## src/rtl/pipe_text_renderer_pkg.sv

```systemverilog
// Shared character codes, opcodes and FSM state encoding for the pipeline text renderer.
package pipe_text_pkg;

    localparam logic [5:0] AN_0 = 6'd0,  AN_1 = 6'd1,  AN_2 = 6'd2,  AN_3 = 6'd3,  AN_4 = 6'd4;
    localparam logic [5:0] AN_5 = 6'd5,  AN_6 = 6'd6,  AN_7 = 6'd7,  AN_8 = 6'd8,  AN_9 = 6'd9;
    localparam logic [5:0] AN_A = 6'd10, AN_B = 6'd11, AN_C = 6'd12, AN_D = 6'd13, AN_E = 6'd14;
    localparam logic [5:0] AN_F = 6'd15, AN_G = 6'd16, AN_H = 6'd17, AN_I = 6'd18, AN_J = 6'd19;
    localparam logic [5:0] AN_K = 6'd20, AN_L = 6'd21, AN_M = 6'd22, AN_N = 6'd23, AN_O = 6'd24;
    localparam logic [5:0] AN_P = 6'd25, AN_Q = 6'd26, AN_R = 6'd27, AN_S = 6'd28, AN_T = 6'd29;
    localparam logic [5:0] AN_U = 6'd30, AN_V = 6'd31, AN_W = 6'd32, AN_X = 6'd33, AN_Y = 6'd34;
    localparam logic [5:0] AN_Z = 6'd35, AN_SP = 6'd36, AN_PT = 6'd37, AN_DS = 6'd38;

    localparam logic [3:0] OP_NOP  = 4'd0,  OP_ADD  = 4'd1,  OP_ADDI = 4'd2,  OP_SUB  = 4'd3;
    localparam logic [3:0] OP_AND  = 4'd4,  OP_OR   = 4'd5,  OP_SLT  = 4'd6,  OP_LW   = 4'd8;
    localparam logic [3:0] OP_SW   = 4'd9,  OP_SWI  = 4'd10, OP_BEZI = 4'd12, OP_BNZI = 4'd13;
    localparam logic [3:0] OP_BEZR = 4'd14, OP_BNZR = 4'd15;

    typedef enum logic [2:0] {
        ST_IDLE,
        ST_LOAD,
        ST_SCAN,
        ST_EMIT,
        ST_DONE
    } state_e;

endpackage

```

## src/rtl/pipe_text_renderer_lut.sv

```systemverilog
// Instruction decode table: one 16-bit instruction and a character index give one display code.
module insn_char_lut
    import pipe_text_pkg::*;
(
    input  logic [15:0] insn,
    input  logic [3:0]  k,
    output logic [5:0]  code
);

    logic [5:0] row [16];
    logic [3:0] op;
    logic [5:0] a, b, c;

    assign op = insn[15:12];
    assign a  = {2'b00, insn[11:8]};
    assign b  = {2'b00, insn[7:4]};
    assign c  = {2'b00, insn[3:0]};

    always_comb begin
        for (int unsigned i = 0; i < 16; i++) row[i] = AN_SP;
        unique case (op)
            OP_NOP:  begin row[0] = AN_N; row[1] = AN_O; row[2] = AN_P; end
            OP_ADD:  begin row[0] = AN_A; row[1] = AN_D; row[2] = AN_D; end
            OP_ADDI: begin row[0] = AN_A; row[1] = AN_D; row[2] = AN_D; row[3] = AN_I; end
            OP_SUB:  begin row[0] = AN_S; row[1] = AN_U; row[2] = AN_B; end
            OP_AND:  begin row[0] = AN_A; row[1] = AN_N; row[2] = AN_D; end
            OP_OR:   begin row[0] = AN_O; row[1] = AN_R; end
            OP_SLT:  begin row[0] = AN_S; row[1] = AN_L; row[2] = AN_T; end
            OP_LW:   begin row[0] = AN_L; row[1] = AN_W; end
            OP_SW:   begin row[0] = AN_S; row[1] = AN_W; end
            OP_SWI:  begin row[0] = AN_S; row[1] = AN_W; row[2] = AN_I; end
            OP_BEZI: begin row[0] = AN_B; row[1] = AN_E; row[2] = AN_Z; row[3] = AN_I; end
            OP_BNZI: begin row[0] = AN_B; row[1] = AN_N; row[2] = AN_Z; row[3] = AN_I; end
            OP_BEZR: begin row[0] = AN_B; row[1] = AN_E; row[2] = AN_Z; row[3] = AN_R; end
            OP_BNZR: begin row[0] = AN_B; row[1] = AN_N; row[2] = AN_Z; row[3] = AN_R; end
            default: ;
        endcase
        unique case (op)
            OP_NOP: ;
            OP_ADD, OP_SUB, OP_AND, OP_OR, OP_SLT: begin
                row[4]  = AN_R; row[5]  = a; row[6]  = AN_PT;
                row[8]  = AN_R; row[9]  = b; row[10] = AN_PT;
                row[12] = AN_R; row[13] = c; row[14] = AN_PT;
            end
            OP_ADDI, OP_SWI, OP_BEZI, OP_BNZI: begin
                row[4] = AN_R;  row[5] = a; row[6]  = AN_PT;
                row[8] = AN_DS; row[9] = b; row[10] = c;
            end
            OP_SW, OP_BEZR, OP_BNZR: begin
                row[4] = AN_R; row[5] = a; row[6]  = AN_PT;
                row[8] = AN_R; row[9] = b; row[10] = AN_PT;
            end
            OP_LW: begin
                row[4] = AN_R; row[5] = b; row[6]  = AN_PT;
                row[8] = AN_R; row[9] = c; row[10] = AN_PT;
            end
            // Undefined opcodes (7, 11) render as a full row of X.
            default: for (int unsigned i = 0; i < 16; i++) row[i] = AN_X;
        endcase
    end

    assign code = row[k];

endmodule

```

## src/rtl/pipe_text_renderer.sv

```systemverilog
// Snapshots every pipeline stage instruction and streams its 16 display characters,
// with pixel coordinates, to the glyph writer; unchanged stages are skipped unless redraw_all.
module pipe_text_renderer
    import pipe_text_pkg::*;
#(
    parameter int unsigned NUM_STAGES = 5,
    parameter int unsigned COL0       = 4,
    parameter int unsigned ROW0       = 300,
    parameter int unsigned COL_PITCH  = 128,
    parameter int unsigned CHAR_W     = 7,
    parameter int unsigned ROW_PITCH  = 12
) (
    input  logic                      clk,
    input  logic                      rst_n,
    input  logic                      start,
    input  logic                      redraw_all,
    input  logic [16*NUM_STAGES-1:0]  stage_insn,
    output logic                      char_valid,
    input  logic                      char_ready,
    output logic [5:0]                char_code,
    output logic [9:0]                char_x,
    output logic [9:0]                char_y,
    output logic                      busy,
    output logic                      frame_done
);

    localparam int unsigned MAX_STAGES = 8;

    state_e      state_q, state_d;
    logic [3:0]  s_q, s_d, k_q, k_d;
    logic [15:0] snap_q [MAX_STAGES];
    logic [15:0] snap_d [MAX_STAGES];
    logic [15:0] last_q [MAX_STAGES];
    logic [15:0] last_d [MAX_STAGES];
    logic [7:0]  drawn_q, drawn_d;
    logic [5:0]  code_q, code_d;
    logic [9:0]  x_q, x_d, y_q, y_d;

    logic [127:0] insn_pad;
    logic [2:0]   idx;
    logic [3:0]   lut_k, col;
    logic [5:0]   lut_code;
    logic [9:0]   x_pix, y_pix;
    logic         dirty;

    assign insn_pad = 128'(stage_insn);
    assign idx      = s_q[2:0];

    // Outputs are loaded one character ahead: index 0 on SCAN->EMIT, k+1 on each beat.
    assign lut_k = (state_q == ST_EMIT) ? k_q + 4'd1 : '0;
    assign col   = (lut_k < 4'd4) ? lut_k : lut_k - 4'd4;
    assign x_pix = 10'(COL0 + 32'(s_q) * COL_PITCH + 32'(col) * CHAR_W);
    assign y_pix = 10'((lut_k < 4'd4) ? ROW0 : ROW0 + ROW_PITCH);
    assign dirty = redraw_all || !drawn_q[idx] || (snap_q[idx] != last_q[idx]);

    insn_char_lut u_lut (
        .insn (snap_q[idx]),
        .k    (lut_k),
        .code (lut_code)
    );

    always_comb begin
        state_d = state_q;
        s_d     = s_q;
        k_d     = k_q;
        snap_d  = snap_q;
        last_d  = last_q;
        drawn_d = drawn_q;
        code_d  = code_q;
        x_d     = x_q;
        y_d     = y_q;
        unique case (state_q)
            ST_IDLE: if (start) state_d = ST_LOAD;
            ST_LOAD: begin
                for (int unsigned i = 0; i < MAX_STAGES; i++)
                    snap_d[i] = (i < NUM_STAGES) ? insn_pad[16*i +: 16] : '0;
                s_d     = '0;
                state_d = ST_SCAN;
            end
            ST_SCAN: begin
                if (s_q == 4'(NUM_STAGES)) begin
                    state_d = ST_DONE;
                end else if (dirty) begin
                    k_d     = '0;
                    code_d  = lut_code;
                    x_d     = x_pix;
                    y_d     = y_pix;
                    state_d = ST_EMIT;
                end else begin
                    s_d = s_q + 4'd1;
                end
            end
            ST_EMIT: begin
                if (char_ready) begin
                    if (k_q == 4'd15) begin
                        last_d[idx]  = snap_q[idx];
                        drawn_d[idx] = 1'b1;
                        s_d          = s_q + 4'd1;
                        state_d      = ST_SCAN;
                    end else begin
                        k_d    = k_q + 4'd1;
                        code_d = lut_code;
                        x_d    = x_pix;
                        y_d    = y_pix;
                    end
                end
            end
            ST_DONE: state_d = ST_IDLE;
            default: state_d = ST_IDLE;
        endcase
    end

    always_ff @(posedge clk or negedge rst_n) begin
        if (!rst_n) begin
            state_q <= ST_IDLE;
            s_q     <= '0;
            k_q     <= '0;
            drawn_q <= '0;
            code_q  <= '0;
            x_q     <= '0;
            y_q     <= '0;
            for (int unsigned i = 0; i < MAX_STAGES; i++) begin
                snap_q[i] <= '0;
                last_q[i] <= '0;
            end
        end else begin
            state_q <= state_d;
            s_q     <= s_d;
            k_q     <= k_d;
            drawn_q <= drawn_d;
            code_q  <= code_d;
            x_q     <= x_d;
            y_q     <= y_d;
            for (int unsigned i = 0; i < MAX_STAGES; i++) begin
                snap_q[i] <= snap_d[i];
                last_q[i] <= last_d[i];
            end
        end
    end

    assign char_valid = (state_q == ST_EMIT);
    assign busy       = (state_q != ST_IDLE);
    assign frame_done = (state_q == ST_DONE);
    assign char_code  = code_q;
    assign char_x     = x_q;
    assign char_y     = y_q;

endmodule

```

## config.mk

```make
export PLATFORM = asap7
export DESIGN_NAME = pipe_text_renderer
export DESIGN_NICKNAME = d
export VERILOG_FILES = /design/src/rtl/pipe_text_renderer_pkg.sv /design/src/rtl/pipe_text_renderer_lut.sv /design/src/rtl/pipe_text_renderer.sv
export SDC_FILE = /design/constraint.sdc
export NUM_CORES = 1
export LEC_CHECK = 0
export BUFFER_PORTS_ARGS = -buffer_cell BUFx2_ASAP7_75t_R
export CAP_MARGIN = 20
export CORE_ASPECT_RATIO = 1.75
export CORE_UTILIZATION = 65
export CORNER = TC
export DETAILED_ROUTE_END_ITERATION = 8
export PLACE_DENSITY = 0.87
export SETUP_SLACK_MARGIN = 50.0
export SLEW_MARGIN = 15
export SYNTH_ARGS = -nofsm -noshare
export SYNTH_HDL_FRONTEND = slang
export SYNTH_HIERARCHICAL = 1
export SYNTH_MINIMUM_KEEP_SIZE = 0
export SYNTH_SLANG_ARGS = --single-unit
```

## constraint.sdc

```tcl
# times in ps, capacitances in fF
create_clock -name clk -period 889 [get_ports clk]
set_clock_uncertainty 15 [all_clocks]
set_input_delay 177.8 -clock clk [delete_from_list [all_inputs] [get_ports clk]]
set_output_delay 177.8 -clock clk [all_outputs]
set_load 1 [all_outputs]
```

==> results of run 1 <==
-- layout by cell type, fill, tap and decap left out, types with 36 or more instances in the layout --
cell type and n:
DFFASRHQNx1 245, AND3x1 36, OA21x2 117, TIEHIx1 245, NOR2x1 157, AND2x2 79, BUFx2 109, AO21x1 191
INVx1 85, NAND2x1 138
-- per-layer routing --
layer	vias to the layer above	GRT usage, %
M5	0	3.36
M2	8114	29.3
M1	5288	-
M4	105	2.09
M7	-	0
M3	1315	32.6
M6	0	0
-- metrics by stage --
step / power (uW) / hold slack [ps]
after floorplan: 1330 / 37.6
after global placement: 1390 / 39.8
after detailed placement: 1400 / 40.3
after CTS: 1610 / 39.9
after global routing: 1680 / 41.8
final: 1630 / 40.4
-- critical path: stages, from the launching register on --
cell         delay [ps]
DFFASRHQNx1         110
BUFx6f               47
AND2x2               48
OA211x2              57
AO211x2              60
OA21x2               40
OR4x1                39
OR4x1                36
OR4x1                38
BUFx3                40
AO21x1               83
OA21x2               47
-- synth_stat cells, drive strengths merged --
library cell and n:
AND2 83, AND3 38, AND4 11, AND5 1, AO21 191, AO211 6, AO22 8, AO221 31
AO222 2, AO32 14, AO33 4, AOI21 10, AOI211 20, AOI22 4, AOI221 3, BUF 136
DFFASRHQN 245, FA 1, INV 89, MAJ 2, NAND2 139, NOR2 158, NOR3 5, OA21 117
OA211 30, OA22 1, OA222 4, OA31 1, OA33 1, OAI21 23, OAI22 1, OR2 25
OR3 30, OR4 20, OR5 5, TIEHI 1, TIELO 1, XNOR2 10, XOR2 5
-- state kept, by name, indices dropped and copies added, names as in the netlist --
name,flops
last_q,128
snap_q,80
char_x,9
drawn_q,8
char_code,6
k_q,4
s_q,4
char_y,3
state_q,3
-- worst paths after layout --
kind / start / slack (ps) / end
min reg2reg: drawn_q[3] / 40 / drawn_q[3]
max: s_q[0] / 201 / char_y[2]
min: drawn_q[3] / 40 / drawn_q[3]
max in group asynchronous: rst_n / 616 / last_q[101]
min in group asynchronous: rst_n / 78 / last_q[73]
max reg2reg: s_q[0] / 201 / char_y[2]
-- cell type report --
cell class / instances / area [um^2] / share of cell area, %
tie: 250 / 10.9 / 4.77
clock buffer: 18 / 4.43 / 1.93
tap: 174 / 5.07 / 2.21
multi-input combinational: 1004 / 101 / 44.0
clock inverter: 4 / 0.423 / 0.184
inverter: 89 / 3.97 / 1.73
timing repair buffer: 127 / 10.7 / 4.65
sequential: 245 / 92.9 / 40.5
-- power breakdown --
group | internal (uW) | leakage [uW] | switching [uW]
combinational | 417 | 0.117 | 545
sequential | 390 | 0.0460 | 62.6
clock | 106 | 0.00729 | 111
total | 914 | 0.170 | 719
-- cells by family (layout without fill, tap and decap cells) --
logic type,count (synthesis),after routing,share of synthesized area (%)
XOR/XNOR,15,15,1.16
other,2,250,0.0418
AND/OR/NAND/NOR,515,515,22.2
flip-flops,245,245,44.3
buffers and inverters,225,238,7.43
adder cells (fa/ha/maj),3,3,0.223
AO/OA/AOI/OAI,471,471,24.6
==> results.yml, run 1 <==
yosys:
  synth.avg_cell_area_um2: 0.142
  synth_cell_types: 49
  netlist_area_um2: 209
  synth_top_cell_area_share_pct: 44.3
  synth_top_cell_by_area: "DFFASRHQNx1"
  ys_seq_area_share_pct: 44.3
  synthCells: 1476
  yosys-top-cells-area: "DFFASRHQNx1 44%, AO21x1 8.0%, NOR2x1 6.6%"
  synth_seq_cells: 245
  yosys_warnings: 33
final_layout:
  antennaDiodeCount: 0
  num-fill-cells: 1594
  finish.instance_area_um2: 229
  fin_util_pct: 72.3
  final_cells: 1911
  area_delta_synth_final_pct: 9.47
  nNetsFinal: 1816
  drive_above_1_share_pct: 25.8
clock_tree:
  cts.repair.resized: 0
  cts_num_sinks: 245
  cts_buffer_depth: 3
  cts_root_buf: "BUFx8"
  postCtsHoldBufs: 0
  cts_setup_buffers: 0
  clk-insertion-delay-late_ps: 85
  htreeDepth: 1
  cts_made_buffers: 13
  cts.reportedPaths.clkPinSlew_ps: 19
  cts_tree: "done"
place:
  post-dp-hpwl_um: 3380
  portBuffers: 108
  dp.cells: 1887
  gp_congestion: 0.618
  pre_cts_slack_ps: 221
  post_dp_cell_area_um2: 224
floorplanning:
  core_area_um2: 317
  die_y_um: 25.7
  fp.dieW_um: 15.6
  design.portCount: 114
  dieArea_um2: 401
  num_rows: 87
  start_util_pct: 66.0
drt:
  wirelength_m2_um: 1330
  num_vias: 14822
  drcViolationCount: 0
  dr_wl_m4_um: 529
  vias_per_cell: 7.76
  wl_m3_um: 2700
  wl_per_cell_um: 2.47
  routed_wirelength_um: 4720
  top_layer_used: "M5"
  ant_nets: 0
  first_iter_violations: 494
  drt_pass1_iterations: 6
setup_path:
  critPathMaxFanout: 31
  cp_data_arrival_time_ps: 752
  r2r_cells: 11
  cp-start-kind: "flip-flop"
  crit_type: "reg -> reg"
  worstSetupEndpointType: "flip-flop"
  crit_required_ps: 953
grt:
  overflow: 0
  grt_pass1_vias: 13327
  grt_pass1_wl_um: 7250
  grt_max_degree: 147
  grt_usage_pct: 13.9
timing:
  slew_headroom_pct: 5.54
  setup_viol: 0
  worst_slack_ps: 201
  slew_viol_final: 0
  period_share_pct: 77.4
  timing.fmax_mhz: 1450
  worst_pin_slew_ps: 302
  period_minus_slack_ps: 688
  fin_setup_tns_ps: 0
  rsz0062_at_grt: "no"
  hold_viol_final: 0
power:
  powerDensity_nw_per_um2: 7120
  ir_drop_mv: 3.24
  p_leak_uw: 0.170
flow_run:
  drv_cap: 0
min_path:
  worstHoldPathCells: 1
  worstHoldPathType: "reg -> reg"
run_status:
  outcome: "finished, final reports clean"
Power figures use the tool's default switching activity.
==> inputs of run 2 (changes only) <==
CORE_UTILIZATION = 61   (was 65)
PLACE_DENSITY = 0.82   (was 0.87)
clock period = 710 ps   (was 889 ps; I/O delays follow)
==> run 2 against run 1 <==
Compared with the run above:
- the flow now finishes with violations (max-slew violations)
- via count shrank 0.20%
- die area grew 5.9%
- count of clock-buffer cells in the layout decreased by 2
- non-clock buffer count up 8
- first-iteration DRC count rose by 5.3%
- power grew 25%
- register-to-register slack got worse by 130 ps
- sequential cell count is the same
- global-route usage fell by 0.97 points
- sequential share of layout area about the same
- sequential power grew 25%
- highest routed layer is now M7
==> results.yml, run 2 (synthesized netlist as in run 1, its figures left out) <==
timing:
  fin_setup_tns_ps: 0
  period_share_pct: 90.6
  timing.fmax_mhz: 1550
  whs_ps: 39.8
  slew_viol_final: 54
  rsz0062_at_grt: "no"
  period_minus_slack_ps: 643
  worst_pin_slew_ps: 361
  setup_viol: 0
  slew_headroom_pct: -12.9
  hold_viol_final: 0
  worst_slack_ps: 66.9
clock_tree:
  cts_num_sinks: 245
  cts_made_buffers: 13
  htreeDepth: 1
  cts.repair.resized: 0
  cts.reportedPaths.clkPinSlew_ps: 18
  postCtsHoldBufs: 0
  cts_root_buf: "BUFx8"
  cts_setup_buffers: 0
  cts_buffer_depth: 3
  clk-insertion-delay-late_ps: 84
  cts_tree: "done"
final_layout:
  final_cell_mix: "245 x DFFASRHQNx1, 245 x TIEHIx1, 191 x AO21x1"
  largest_reg_flops: 128
  regMostFlops: "last_q"
  drive_above_1_share_pct: 26.1
  area_delta_synth_final_pct: 9.53
  antennaDiodeCount: 0
  fin_util_pct: 67.8
  nNetsFinal: 1824
  num-fill-cells: 1721
grt:
  grt_pass1_vias: 13361
  grt_pass1_wl_um: 7190
  grt_usage_pct: 13.0
  grt_max_degree: 122
  overflow: 0
setup_path:
  path_buf_inv: 4
  crit_required_ps: 772
  slowest_delay_ps: 73
  critPathMaxFanout: 113
  crit_path_cell_trace: "BUFx6f -> OR2x2 -> OAI21x1 -> AOI211x1 -> INVx2 -> BUFx3 -> INVx1 -> AND2x2 -> AO221x1 -> OA21x2 -> OR5x1 -> AND3x2 -> AO21x1"
  cp_top_family: "buffers and inverters"
  cp_data_arrival_time_ps: 705
  cp-start-kind: "flip-flop"
  crit_type: "reg -> reg"
  crit_slowest_cell: "INVx1"
  worstSetupEndpointType: "flip-flop"
floorplanning:
  die_y_um: 26.5
  design.portCount: 114
  fp.dieW_um: 16.0
  core_area_um2: 339
  start_util_pct: 61.9
  dieArea_um2: 424
  num_rows: 90
drt:
  wirelength_m2_um: 1360
  first_iter_violations: 520
  dr_wl_m4_um: 464
  num_vias: 14792
  ant_nets: 0
  vias_per_cell: 7.69
  drcViolationCount: 0
  drt_pass1_iterations: 6
  routed_wirelength_um: 4630
  wl_per_cell_um: 2.40
  wl_m3_um: 2630
power:
  power_uw: 2040
  switching_share_pct: 43.8
  powerDensity_nw_per_um2: 8910
  ir_drop_mv: 3.66
  power_frac_clock_pct: 13.3
  p_switching_uw: 894
  p_leak_uw: 0.170
  seqPwrFrac_pct: 27.6
  p_comb_share_pct: 59.1
  internal-power_uw: 1150
run_status:
  failed_checks: "max-slew violations"
  outcome: "finished with violations"
place:
  gp_congestion: 0.617
  pre_cts_slack_ps: 98.0
  portBuffers: 108
  post-dp-hpwl_um: 3340
flow_run:
  drv_cap: 0
min_path:
  worstHoldPathType: "reg -> reg"
-- run 2: area by class of cell --
type                       count  area, um^2  area share (%)
clock inverter                 5       0.525           0.229
tap                          180        5.25            2.29
clock buffer                  16        4.29            1.87
inverter                      89        3.97            1.73
timing repair buffer         135        10.7            4.65
tie                          250        10.9            4.77
multi-input combinational   1004         101            44.0
sequential                   245        92.9            40.5
-- run 2: final timing paths --
check                                start            to  slack [ps]  cells past startpoint
worst min register to register  drawn_q[0]    drawn_q[0]          40                      1
worst min-delay path            drawn_q[0]    drawn_q[0]          40                      1
max in group asynchronous            rst_n   snap_q[118]         463                      2
min in group asynchronous            rst_n     last_q[8]          51                      1
worst max-delay path                s_q[1]  char_code[0]          67                     13
worst max register to register      s_q[1]  char_code[0]          67                     13
-- run 2: stage by stage --
step | std cells | cell area, um^2
after floorplan | 1724 | 220
after global placement | 1903 | 225
after detailed placement | 1903 | 225
after CTS | 1924 | 229
after global routing | 1924 | 229
final | 1924 | 229
-- run 2: power by group through the flow --
stage | Clock, uW | Sequential (uW) | Combinational, uW
after global routing | 283 | 570 | 1250
after CTS | 272 | 566 | 1190
final | 272 | 565 | 1210
after global placement | 0 | 574 | 1180
after floorplan | 0 | 555 | 1110
after detailed placement | 0 | 575 | 1190
-- run 2: per-layer routing --
| metal | global-route usage [%] | share of wire, % |
|---|---|---|
| M6 | 0 | 0.022 |
| M5 | 3.41 | 3.5 |
| M2 | 26.7 | 29 |
| M4 | 1.92 | 10 |
| M3 | 30.5 | 57 |
| M7 | 0.238 | 0.19 |
